File: config.mk
export PLATFORM = asap7
export DESIGN_NAME = id_ex_pipe_reg
export DESIGN_NICKNAME = d
export VERILOG_FILES = /design/src/rtl/id_ex_pipe_reg.sv
export SDC_FILE = /design/constraint.sdc
export NUM_CORES = 1
export LEC_CHECK = 0
export BUFFER_PORTS_ARGS = -buffer_cell BUFx2_ASAP7_75t_R
export CAP_MARGIN = 20
export CORE_UTILIZATION = 40
export CORNER = TC
export CTS_CLUSTER_SIZE = 30
export DETAILED_ROUTE_END_ITERATION = 16
export PLACE_DENSITY = 0.74
export SLEW_MARGIN = 0
export SYNTH_ARGS = -nofsm -noshare
export SYNTH_HDL_FRONTEND = slang
export SYNTH_SLANG_ARGS = --single-unit
export TNS_END_PERCENT = 5
File: constraint.sdc
# times in ps, capacitances in fF
create_clock -name clk -period 280 [get_ports clk]
set_input_delay 28 -clock clk [delete_from_list [all_inputs] [get_ports clk]]
set_output_delay 28 -clock clk [all_outputs]
set_load 5 [all_outputs]
File: src/rtl/id_ex_pipe_reg.sv
// ID/EX pipeline register for LANES issue slots with a bundle-level ready/valid handshake and flush.
// Define IDEX_SKID_EN to add a one-bundle skid buffer, which makes in_ready independent of out_ready.
module id_ex_pipe_reg #(
  parameter int LANES  = 2,
  parameter int XLEN   = 32,
  parameter int REGW   = 5,
  parameter int ALUOPW = 4
) (
  input  logic                    clk,
  input  logic                    reset,
  input  logic                    flush,
  input  logic [LANES-1:0]        in_valid,
  output logic                    in_ready,
  input  logic [LANES*XLEN-1:0]   in_pc,
  input  logic [LANES*XLEN-1:0]   in_rs1,
  input  logic [LANES*XLEN-1:0]   in_rs2,
  input  logic [LANES*XLEN-1:0]   in_imm,
  input  logic [LANES*REGW-1:0]   in_rd,
  input  logic [LANES*ALUOPW-1:0] in_alu_op,
  input  logic [LANES-1:0]        in_is_mem,
  input  logic [LANES-1:0]        in_is_store,
  output logic [LANES-1:0]        out_valid,
  input  logic                    out_ready,
  output logic [LANES*XLEN-1:0]   out_pc,
  output logic [LANES*XLEN-1:0]   out_rs1,
  output logic [LANES*XLEN-1:0]   out_rs2,
  output logic [LANES*XLEN-1:0]   out_imm,
  output logic [LANES*REGW-1:0]   out_rd,
  output logic [LANES*ALUOPW-1:0] out_alu_op,
  output logic [LANES-1:0]        out_is_mem,
  output logic [LANES-1:0]        out_is_store
);

  typedef struct packed {
    logic [LANES*XLEN-1:0]   pc;
    logic [LANES*XLEN-1:0]   rs1;
    logic [LANES*XLEN-1:0]   rs2;
    logic [LANES*XLEN-1:0]   imm;
    logic [LANES*REGW-1:0]   rd;
    logic [LANES*ALUOPW-1:0] alu_op;
    logic [LANES-1:0]        is_mem;
    logic [LANES-1:0]        is_store;
  } bundle_t;

  bundle_t          w_in_masked;
  bundle_t          r_main;
  logic [LANES-1:0] r_valid;
  logic             w_full;
  logic             w_out_fire;
  logic             w_in_fire;

  // Invalid lanes carry an all-zero payload so hazard logic never sees a stale rd.
  always_comb begin
    w_in_masked = '0;
    for (int unsigned i = 0; i < LANES; i++) begin
      if (in_valid[i]) begin
        w_in_masked.pc[i*XLEN +: XLEN]         = in_pc[i*XLEN +: XLEN];
        w_in_masked.rs1[i*XLEN +: XLEN]        = in_rs1[i*XLEN +: XLEN];
        w_in_masked.rs2[i*XLEN +: XLEN]        = in_rs2[i*XLEN +: XLEN];
        w_in_masked.imm[i*XLEN +: XLEN]        = in_imm[i*XLEN +: XLEN];
        w_in_masked.rd[i*REGW +: REGW]         = in_rd[i*REGW +: REGW];
        w_in_masked.alu_op[i*ALUOPW +: ALUOPW] = in_alu_op[i*ALUOPW +: ALUOPW];
        w_in_masked.is_mem[i]                  = in_is_mem[i];
        w_in_masked.is_store[i]                = in_is_store[i];
      end
    end
  end

  assign w_full     = |r_valid;
  assign w_out_fire = w_full & out_ready;
  assign w_in_fire  = (|in_valid) & in_ready;

`ifdef IDEX_SKID_EN
  bundle_t          r_skid;
  logic [LANES-1:0] r_skid_valid;

  // Ready depends only on skid occupancy plus reset/flush gating, never on out_ready.
  assign in_ready = !reset & !flush & !(|r_skid_valid);

  always_ff @(posedge clk) begin
    if (reset || flush) begin
      r_valid      <= '0;
      r_main       <= '0;
      r_skid_valid <= '0;
      r_skid       <= '0;
    end else if (w_in_fire && (!w_full || out_ready)) begin
      r_valid <= in_valid;
      r_main  <= w_in_masked;
    end else if (w_in_fire) begin
      r_skid_valid <= in_valid;
      r_skid       <= w_in_masked;
    end else if (w_out_fire) begin
      r_valid <= r_skid_valid;
      if (|r_skid_valid) begin
        r_main       <= r_skid;
        r_skid_valid <= '0;
        r_skid       <= '0;
      end
    end
  end
`else
  assign in_ready = !reset & !flush & (!w_full | out_ready);

  always_ff @(posedge clk) begin
    if (reset || flush) begin
      r_valid <= '0;
      r_main  <= '0;
    end else if (w_in_fire) begin
      r_valid <= in_valid;
      r_main  <= w_in_masked;
    end else if (w_out_fire) begin
      r_valid <= '0;
    end
  end
`endif

  assign out_valid    = r_valid;
  assign out_pc       = r_main.pc;
  assign out_rs1      = r_main.rs1;
  assign out_rs2      = r_main.rs2;
  assign out_imm      = r_main.imm;
  assign out_rd       = r_main.rd;
  assign out_alu_op   = r_main.alu_op;
  assign out_is_mem   = r_main.is_mem;
  assign out_is_store = r_main.is_store;

endmodule

==> flow_metrics.env, run 1 <==
export IMPL_power_total_uw=2640
export IMPL_cts_path_max_buffers=3
export IMPL_count_of_state_elements_after_synthesis=280
export IMPL_clk_latency_ps=94
export IMPL_clock_skew_ps=6.59
export IMPL_final_util_pct=69.1
export IMPL_via_per_inst=6.88
export IMPL_violations_in_the_final_reports="negative hold slack, max-slew violations, negative setup slack"
export IMPL_syn_num_nets=1223
export IMPL_remaining_drc_errors=0
export IMPL_timing_max_transition_violations_final=154
export IMPL_power_static_leakage_uw=0.234
export IMPL_synth_cells=939
export IMPL_post_cts_setup_buffers=0
export IMPL_reg2reg_slack_ps=11
export IMPL_cp_end_kind="flop"
export IMPL_die_boundary_width_um=20.7
export IMPL_grt_start_max_net_pins=217
export IMPL_final_seq_area_um2=81.6
export IMPL_gp_congestion=0.599
export IMPL_drt_total_wl_um=5620
export IMPL_final_period_minus_worst_setup_slack_ps=365
export IMPL_initial_utilization_pct=40.7
export IMPL_clock_sinks=280
export IMPL_layout_worst_path_cycle_share_pct=130
export IMPL_startpoint_type="input port"
export IMPL_multi_input_comb_area_um2=35.0
export IMPL_synthesis_area_um2=139
export IMPL_wire_length_of_the_first_global_routing_pass_um=6890
export IMPL_max_vdd_ir_drop_mv=4.06
export IMPL_type_of_the_worst_min_delay_path="input port to flop"
export IMPL_antenna_cells_inserted=0
export IMPL_cts_max_level=2
export IMPL_final_common_cell="BUFx2"
export IMPL_number_of_cells_traversed_by_the_worst_register_to_register_path=5
export IMPL_std_cell_rows=68
export IMPL_number_of_nets_at_the_end_of_the_flow=2470
export IMPL_gr_usage_all_layers_pct=12.5
export IMPL_critical_path_peak_fanout=216
export IMPL_max_slew_worst_pin_slew_ps=613
export IMPL_synth_warning_count=1
export IMPL_hold_depth=2
export IMPL_yosysSeqAreaShare_pct=58.6
export IMPL_port_buffers=564
export IMPL_drv_max_cap_violation_count=0
export IMPL_initialDrtViolationCount=392
export IMPL_finalSetupViolCount=117
export IMPL_critical_path_required_ps=365
export IMPL_fmax_ghz=2.74
export IMPL_n_fill_cell=1195
export IMPL_cellPowerDensity_nw_per_um2=11200
export IMPL_ant_nets=0
export IMPL_areaGrowthSynthToFinish_pct=69.9
export IMPL_post_synth_num_cell_types=15
export IMPL_run_status="finished, violations left"
export IMPL_final_layout_size_suffix_gt1_share_pct=66.3
export IMPL_holdWs_ps=-42.3
export IMPL_die_h_um=20.7
export IMPL_synthesis_area_per_instance_um2=0.148
export IMPL_cts_buffers_inserted=34
export IMPL_cts_tree="done"
export IMPL_drt_pass1_iterations=4
export IMPL_boundaryPins=565
export IMPL_path_clk_slew_ps=15
export IMPL_clock_tree_root_cell="BUFx4"
export IMPL_report_final_hold_viol_count=41
export IMPL_timing_hold_worst_endpoint="out_rs1[46]"
export IMPL_timing_slew_headroom_pct=-91.5
export IMPL_setup_worst_path_class="input port to flop"
export IMPL_floorplan_die_area_um2=427
export IMPL_most_used_cells_in_the_layout_excluding_fill_and_tap_cells="BUFx2, INVx1, DFFHQNx1"
export IMPL_grt_pass1_vias=12800
export IMPL_grt_overflow_total=0
export IMPL_timing_critical_path_arrival_ps=450
export IMPL_setup_slack_ps=-85.1
export IMPL_dp_final_hpwl_um=3010
export IMPL_worst_r2r_startpoint="out_valid[1]"
export IMPL_worstReg2RegEnd="out_pc[6]"
export IMPL_worstHoldStart="in_rs1[46]"
export IMPL_wire_per_inst_um=2.40
export IMPL_core_region_area_um2=342
export IMPL_routed_via_count=16100
-- timing repair --
item / 4_1_cts / 5_1_grt
hold endpoints to repair: 280 / 203
setup endpoints to repair: 0 / 1
hold buffers: 327 / 390
gates resized for setup: 0 / 0
-- worst max path at each step --
stage / from / end / cells past startpoint
CTS: out_valid[1] / in_ready / 3
floorplan: out_valid[0] / out_pc[0] / 5
global route: out_valid[0] / in_ready / 3
global placement: out_valid[0] / out_pc[34] / 4
finish: reset / out_pc[7] / 5
detailed placement: out_valid[0] / out_pc[53] / 4
-- kinds of logic after synthesis --
family | after synthesis | share of synthesized area [%]
compound gates | 281 | 24.6
flops | 280 | 58.6
simple gates | 6 | 0.586
buf+inv | 372 | 16.2
-- critical path, cell delays in order --
cell and delay [ps]:
BUFx2 17, NOR2x2 23, BUFx24 43, AO32x2 119, BUFx2 24
-- metal layers --
layer / GRT usage (%) / routed length [um]
M5: 5.45 / 379
M4: 7.91 / 933
M6: 0 / 0
M7: 0 / 0
M2: 23.8 / 1540
M3: 24.6 / 2760
-- power by group --
group / switching, uW / leakage (uW) / total, uW / internal (uW)
clock network: 417 / 0.00928 / 881 / 463
logic: 248 / 0.163 / 498 / 251
registers: 14.3 / 0.0621 / 1260 / 1250
total: 679 / 0.234 / 2640 / 1960
-- layout make-up --
| type | instances | share of cell area (%) |
|---|---|---|
| multi-input cells | 287 | 14.8 |
| flip-flops and latches | 280 | 34.5 |
| well taps | 136 | 1.68 |
| clock buffers | 50 | 2.99 |
| inverters | 281 | 5.20 |
| clock inverters | 2 | 0.0617 |
| repair buffers | 1302 | 40.7 |
-- synth_stat cells, drive strengths merged --
master  count  area (um^2)
OR2         1       0.0875
NOR2        1        0.146
BUF        91         10.2
AO32      280         34.1
INV       281         12.3
AO21        1        0.102
DFFHQN    280         81.6
AND3        2        0.204
AND2        1       0.0875
NAND3       1        0.292
-- registers in the layout, summed over array words and instances (netlist names) --
name          count
out_alu_op        8
out_imm          64
out_is_mem        2
out_is_store      2
out_pc           64
out_rd           10
out_rs1          64
out_rs2          64
out_valid         2
-- per-stage QoR --
| step | setup WS [ps] | TNS [ps] | cell area [um^2] | std cells |
|---|---|---|---|---|
| final | -85.1 | -4941 | 236 | 2338 |
| after global routing | -0.0129 | -0.0129 | 236 | 2338 |
| after CTS | 7.48 | 0 | 208 | 1948 |
| after detailed placement | 38.2 | 0 | 177 | 1569 |
| after global placement | 40.4 | 0 | 177 | 1569 |
| after floorplan | 62.5 | 0 | 139 | 939 |
Note: power is estimated with default switching activity, not from simulation.
==> inputs of run 2 (changes only) <==
--- a/config.mk
+++ b/config.mk
@@ -6,12 +6,11 @@
 export NUM_CORES = 1
 export LEC_CHECK = 0
 export BUFFER_PORTS_ARGS = -buffer_cell BUFx2_ASAP7_75t_R
-export CAP_MARGIN = 20
 export CORE_UTILIZATION = 40
 export CORNER = TC
 export CTS_CLUSTER_SIZE = 30
 export DETAILED_ROUTE_END_ITERATION = 16
-export PLACE_DENSITY = 0.74
+export PLACE_DENSITY = 0.72
 export SLEW_MARGIN = 0
 export SYNTH_ARGS = -nofsm -noshare
 export SYNTH_HDL_FRONTEND = slang
==> run 2 against run 1 <==
Net effect:
- the flow finishes with violations (negative hold slack, negative setup slack)
- first-iteration DRC count rose by 28%
- sequential power about the same
- flip-flop and latch count unchanged
- global-route usage is 0.28 points lower
- final cell count increased by 0.60%
- clock power grew 5.4%
- register-to-register slack got worse by 31 ps
- hold slack better by 18 ps
- critical endpoint is now out_pc[16]
- largest cell class unchanged
- largest power group unchanged
==> flow_metrics.env, run 2 (same netlist as run 1, synthesis figures left out) <==
export IMPL_critical_path_peak_fanout=46
export IMPL_initial_utilization_pct=40.7
export IMPL_final_util_pct=69.7
export IMPL_drv_max_cap_violation_count=0
export IMPL_grt_start_max_net_pins=148
export IMPL_antenna_cells_inserted=0
export IMPL_port_buffers=564
export IMPL_critical_path_slowest_cell="DFFHQNx1"
export IMPL_cts_tree="done"
export IMPL_reg2reg_slack_ps=-21
export IMPL_timing_max_transition_violations_final=0
export IMPL_pwr_share_seq_pct=46.7
export IMPL_layout_worst_path_cycle_share_pct=107
export IMPL_holdWs_ps=-24.7
export IMPL_drt_pass1_iterations=4
export IMPL_post_place_cells=1571
export IMPL_crit_path_max_incr_delay_ps=57
export IMPL_power_total_uw=2700
export IMPL_violations_in_the_final_reports="negative hold slack, negative setup slack"
export IMPL_worst_r2r_startpoint="out_valid[1]"
export IMPL_m2_usage_pct=23.3
export IMPL_grt_pass1_vias=12700
export IMPL_routed_via_count=16100
export IMPL_unrepaired_setup_endpoints_after_global_routing="yes"
export IMPL_remaining_drc_errors=0
export IMPL_setup_slack_ps=-20.5
export IMPL_globalRoutem3Util_pct=23.5
export IMPL_gr_usage_all_layers_pct=12.2
export IMPL_areaGrowthSynthToFinish_pct=71.2
export IMPL_die_h_um=20.7
export IMPL_critical_path_required_ps=358
export IMPL_gp_congestion=0.600
export IMPL_grt_overflow_total=0
export IMPL_initialDrtViolationCount=501
export IMPL_via_per_inst=6.84
export IMPL_ant_nets=0
export IMPL_startpoint_type="flop"
export IMPL_run_status="finished, violations left"
export IMPL_layoutNonFillerInstCount=2352
export IMPL_wire_length_of_the_first_global_routing_pass_um=6710
export IMPL_path_common_cell="BUFx3"
export IMPL_preCtsSetupSlack_ps=26.4
export IMPL_finalSetupViolCount=97
export IMPL_clock_tree_root_cell="BUFx4"
export IMPL_clock_skew_ps=6.59
export IMPL_cts_buffers_inserted=34
export IMPL_number_of_nets_at_the_end_of_the_flow=2479
export IMPL_grtUsagem4_pct=8.11
export IMPL_cts_max_level=2
export IMPL_most_used_cells_in_the_layout_excluding_fill_and_tap_cells="BUFx2, INVx1, DFFHQNx1"
export IMPL_timing_critical_path_arrival_ps=378
export IMPL_path_clk_slew_ps=18
export IMPL_max_vdd_ir_drop_mv=3.90
export IMPL_drt_total_wl_um=5610
export IMPL_wire_per_inst_um=2.38
export IMPL_clock_sinks=280
export IMPL_report_final_hold_viol_count=123
export IMPL_boundaryPins=565
export IMPL_max_slew_worst_pin_slew_ps=268
export IMPL_share_clk_of_total_power_pct=34.4
export IMPL_critical_path_startpoint="out_valid[1]"
export IMPL_cts_path_max_buffers=3
export IMPL_floorplan_die_area_um2=427
export IMPL_timing_critical_path_max_delay_family="buffers and inverters"
export IMPL_critical_path_n_buffers_inverters=4
export IMPL_sw_frac_of_total_pct=25.7
export IMPL_power_combinational_fraction_pct=18.9
export IMPL_die_boundary_width_um=20.7
export IMPL_clk_latency_ps=93
export IMPL_dp_final_hpwl_um=3040
export IMPL_internal_cell_power_uw=2010
export IMPL_final_layout_size_suffix_gt1_share_pct=66.6
export IMPL_power_switching_uw=694
export IMPL_final_period_minus_worst_setup_slack_ps=301
export IMPL_globalRoute_busiestLayer="M3"
export IMPL_std_cell_rows=68
export IMPL_timing_slew_headroom_pct=16.3
export IMPL_final_common_cell="BUFx2"
export IMPL_setup_worst_path_class="flop to flop"
export IMPL_crit_chain="AO21x2 -> BUFx3 -> BUFx3 -> AND3x2 -> BUFx10 -> AO32x1 -> BUFx2"
export IMPL_core_region_area_um2=342
export IMPL_number_of_cells_traversed_by_the_worst_register_to_register_path=7
export IMPL_cellPowerDensity_nw_per_um2=11300
export IMPL_type_of_the_worst_min_delay_path="input port to flop"
export IMPL_fmax_ghz=3.33
export IMPL_worstReg2RegEnd="out_pc[16]"
export IMPL_cp_depth=7
export IMPL_power_static_leakage_uw=0.233
export IMPL_crit_end="out_pc[16]"
export IMPL_cp_end_kind="flop"
[run 2: cell count changes in the layout (fill, tap and decap cells not counted), moves of 2 or more]
cell,before,now
BUFx6f,13,8
BUFx4f,5,7
BUFx2,1291,1295
BUFx8,30,32
BUFx10,0,2
BUFx3,7,14
[run 2: final cells by class]
cell class	count	area, um^2
clock inverter	2	0.146
sequential	280	81.6
fill	1127	104
inverter	281	12.3
clock buffer	55	7.68
timing repair buffer	1311	97.6
multi-input combinational	287	35.0
tap	136	3.97
[run 2: per-layer routing]
metal | up-vias | part of all wire, % | routed length, um
M1 | 5819 | - | -
M2 | 7896 | 27 | 1540
M3 | 1926 | 48 | 2690
M4 | 443 | 18 | 985
M5 | 8 | 6.8 | 383
M6 | 2 | 0.018 | 1
M7 | - | 0.036 | 2
[run 2: worst min-delay path: cells and delay by family]
| family | cells | cell delay, ps |
|---|---|---|
| simple gates | 1 | 13 |
| compound gates | 1 | 26 |
| buf+inv | 1 | 15 |
[run 2: how the worst min path moves through the flow]
stage	start	end	slack (ps)	cells after the start
after CTS	in_imm[20]	out_imm[20]	-48	2
after global routing	flush	out_imm[6]	-29	3
after floorplan	in_pc[22]	out_pc[22]	35	1
final	flush	out_imm[6]	-25	3
after global placement	in_pc[14]	out_pc[14]	52	2
after detailed placement	in_imm[28]	out_imm[28]	52	2
[run 2: power by group through the flow]
stage	clock [uW]	combinational [uW]	sequential, uW
6_report	929	510	1260
4_1_cts	917	398	1260
3_5_place_dp	0	329	1300
5_1_grt	965	523	1260
2_1_floorplan	0	216	1300
3_3_place_gp	0	327	1300
[run 2: what timing repair did]
action	CTS	global route
endpoints found under the hold margin	280	182
setup buffers	0	3
setup endpoints to repair	0	71
gates resized for setup	0	9
hold buffers	327	393
[run 2: metrics by stage]
step	cell area (um^2)	TNS [ps]
after floorplan	139	0
after global placement	177	0
after detailed placement	177	0
after CTS	209	0
after global routing	238	-1389
final	238	-940
==> inputs of run 3 (changes only) <==
--- a/config.mk
+++ b/config.mk
@@ -6,11 +6,13 @@
 export NUM_CORES = 1
 export LEC_CHECK = 0
 export BUFFER_PORTS_ARGS = -buffer_cell BUFx2_ASAP7_75t_R
+export CORE_MARGIN = 1
 export CORE_UTILIZATION = 40
 export CORNER = TC
 export CTS_CLUSTER_SIZE = 30
 export DETAILED_ROUTE_END_ITERATION = 16
 export PLACE_DENSITY = 0.72
+export SETUP_SLACK_MARGIN = 10.0
 export SLEW_MARGIN = 0
 export SYNTH_ARGS = -nofsm -noshare
 export SYNTH_HDL_FRONTEND = slang
==> run 3 against run 2 <==
Net effect:
- the flow still finishes with violations (negative hold slack, negative setup slack)
- final cell count barely moved
- sequential power about the same
- non-clock buffer count shrank 2
- critical path depth unchanged
- critical path type unchanged
- worst setup slack gained 0.93 ps
- sequential share of layout area is essentially flat
- design area hardly changed
- die area did not move
- routed wire length increased by 1.4%
- maximum frequency up 0.31%
- utilization barely moved
- critical endpoint unchanged
- flip-flop and latch count unchanged
==> flow_metrics.env, run 3 (same netlist as run 1, synthesis figures left out) <==
export IMPL_run_status="finished, violations left"
export IMPL_violations_in_the_final_reports="negative hold slack, negative setup slack"
export IMPL_critical_path_peak_fanout=46
export IMPL_holdWs_ps=-11.2
export IMPL_path_clk_slew_ps=17
export IMPL_crit_chain="AO21x2 -> BUFx3 -> BUFx3 -> AND3x2 -> BUFx10 -> AO32x1 -> BUFx2"
export IMPL_internal_cell_power_uw=2010
export IMPL_startpoint_type="flop"
export IMPL_dp_final_hpwl_um=3040
export IMPL_die_h_um=20.7
export IMPL_clock_skew_ps=6.98
export IMPL_number_of_nets_at_the_end_of_the_flow=2477
export IMPL_finalSetupViolCount=78
export IMPL_worst_r2r_startpoint="out_valid[0]"
export IMPL_cp_end_kind="flop"
export IMPL_port_buffers=564
export IMPL_final_period_minus_worst_setup_slack_ps=300
export IMPL_wire_per_inst_um=2.42
export IMPL_clk_latency_ps=93
export IMPL_power_switching_uw=695
export IMPL_crit_path_max_incr_delay_ps=58
export IMPL_timing_max_transition_violations_final=0
export IMPL_grt_start_max_net_pins=148
export IMPL_routed_via_count=16200
export IMPL_via_per_inst=6.88
export IMPL_cts_tree="done"
export IMPL_remaining_drc_errors=0
export IMPL_areaGrowthSynthToFinish_pct=71.1
export IMPL_std_cell_rows=68
export IMPL_timing_critical_path_max_delay_family="buffers and inverters"
export IMPL_fmax_ghz=3.34
export IMPL_clock_sinks=280
export IMPL_wl_m4_um=947
export IMPL_wire_length_of_the_first_global_routing_pass_um=6710
export IMPL_ant_nets=0
export IMPL_grt_overflow_total=0
export IMPL_critical_path_n_buffers_inverters=4
export IMPL_boundaryPins=565
export IMPL_wl_m2_um=1580
export IMPL_setup_worst_path_class="flop to flop"
export IMPL_layoutNonFillerInstCount=2350
export IMPL_pwr_share_seq_pct=46.7
export IMPL_cellPowerDensity_nw_per_um2=11300
export IMPL_power_static_leakage_uw=0.232
export IMPL_initialDrtViolationCount=449
export IMPL_floorplan_die_area_um2=427
export IMPL_cts_path_max_buffers=3
export IMPL_detailroute_wirelength_m3_um=2770
export IMPL_initial_utilization_pct=40.7
export IMPL_worstHoldStart="in_imm[42]"
export IMPL_max_slew_worst_pin_slew_ps=314
export IMPL_unrepaired_setup_endpoints_after_global_routing="yes"
export IMPL_die_boundary_width_um=20.7
export IMPL_core_region_area_um2=342
export IMPL_final_layout_size_suffix_gt1_share_pct=66.5
export IMPL_power_combinational_fraction_pct=18.9
export IMPL_layout_worst_path_cycle_share_pct=107
export IMPL_power_total_uw=2700
export IMPL_timing_slew_headroom_pct=1.80
export IMPL_timing_hold_worst_endpoint="out_imm[42]"
export IMPL_drt_total_wl_um=5680
export IMPL_type_of_the_worst_min_delay_path="input port to flop"
export IMPL_critical_path_slowest_cell="DFFHQNx1"
export IMPL_grt_pass1_vias=12700
export IMPL_reg2reg_slack_ps=-20
export IMPL_number_of_cells_traversed_by_the_worst_register_to_register_path=7
export IMPL_share_clk_of_total_power_pct=34.4
export IMPL_drt_pass1_iterations=4
export IMPL_path_common_cell="BUFx3"
export IMPL_worstReg2RegEnd="out_pc[16]"
export IMPL_post_place_cells=1571
export IMPL_report_final_hold_viol_count=137
export IMPL_cts_buffers_inserted=34
export IMPL_antenna_cells_inserted=0
export IMPL_drv_max_cap_violation_count=0
export IMPL_critical_path_required_ps=358
export IMPL_final_common_cell="BUFx2"
export IMPL_sw_frac_of_total_pct=25.7
export IMPL_clock_tree_root_cell="BUFx4"
export IMPL_timing_critical_path_arrival_ps=378
export IMPL_gr_usage_all_layers_pct=12.2
export IMPL_most_used_cells_in_the_layout_excluding_fill_and_tap_cells="BUFx2, INVx1, DFFHQNx1"
export IMPL_gp_congestion=0.600
export IMPL_cts_max_level=2
export IMPL_setup_slack_ps=-19.6
export IMPL_max_vdd_ir_drop_mv=3.89
export IMPL_hold_depth=4
[run 3: changes by cell type in the layout (fill, tap and decap cells not counted)]
cell	before	now
BUFx2	1295	1294
BUFx3	14	13
BUFx4f	7	6
BUFx6f	8	9
[run 3: what timing repair did]
item                                    in CTS  in global routing
endpoints found under the setup margin       1                112
cloned                                       0                  1
hold buffers                               327                392
pin swaps                                    1                  2
setup buffers                                0                  2
endpoints found under the hold margin      280                182
gates resized for setup                      0                 11
[run 3: worst max-delay path by stage]
stage	from	end	slack, ps	cells after the start
2_1_floorplan	out_valid[0]	out_pc[0]	63	5
3_3_place_gp	out_valid[0]	out_pc[13]	28	4
3_5_place_dp	out_valid[0]	out_pc[13]	26	4
4_1_cts	out_valid[1]	in_ready	11	3
5_1_grt	out_valid[1]	in_ready	-31	5
6_report	out_valid[0]	out_pc[16]	-20	7
[run 3: power groups by stage]
stage	clock network (uW)	registers, uW	logic, uW
finish	929	1260	512
global route	962	1260	524
CTS	917	1260	398
detailed placement	0	1300	329
global placement	0	1300	327
floorplan	0	1300	216
[run 3: worst reg2reg max path: cells and delay by family, from the launching register on]
family / cells / stage delay [ps]
buffers and inverters: 4 / 95
AOI/OAI and AO/OA: 2 / 84
and+or+nand+nor: 1 / 48
DFF: 1 / 58
[run 3: layer usage]
metal / global-route usage [%] / part of all wire [%] / vias to the layer above
M2: 23.3 / 28 / 8069
M3: 23.5 / 49 / 1860
M4: 8.11 / 17 / 420
M5: 5.62 / 6.9 / 0
M6: 0 / 0 / 0
M1: - / - / 5815
M7: 0 / 0 / -
[run 3: per-stage QoR]
step	instance area (um^2)	worst slack [ps]	util (%)	setup TNS [ps]
CTS	209	10.7	61.1	0
finish	238	-19.6	69.7	-658
global placement	177	28.2	51.8	0
floorplan	139	62.5	-	0
detailed placement	177	26.4	51.8	0
global route	238	-30.5	69.7	-1102
[run 3: cell type report]
type | instances | area, um^2
fill | 1150 | 104
timing repair buffer | 1309 | 97.5
sequential | 280 | 81.6
multi-input combinational | 287 | 35.0
inverter | 281 | 12.3
clock buffer | 55 | 7.68
tap | 136 | 3.97
clock inverter | 2 | 0.146
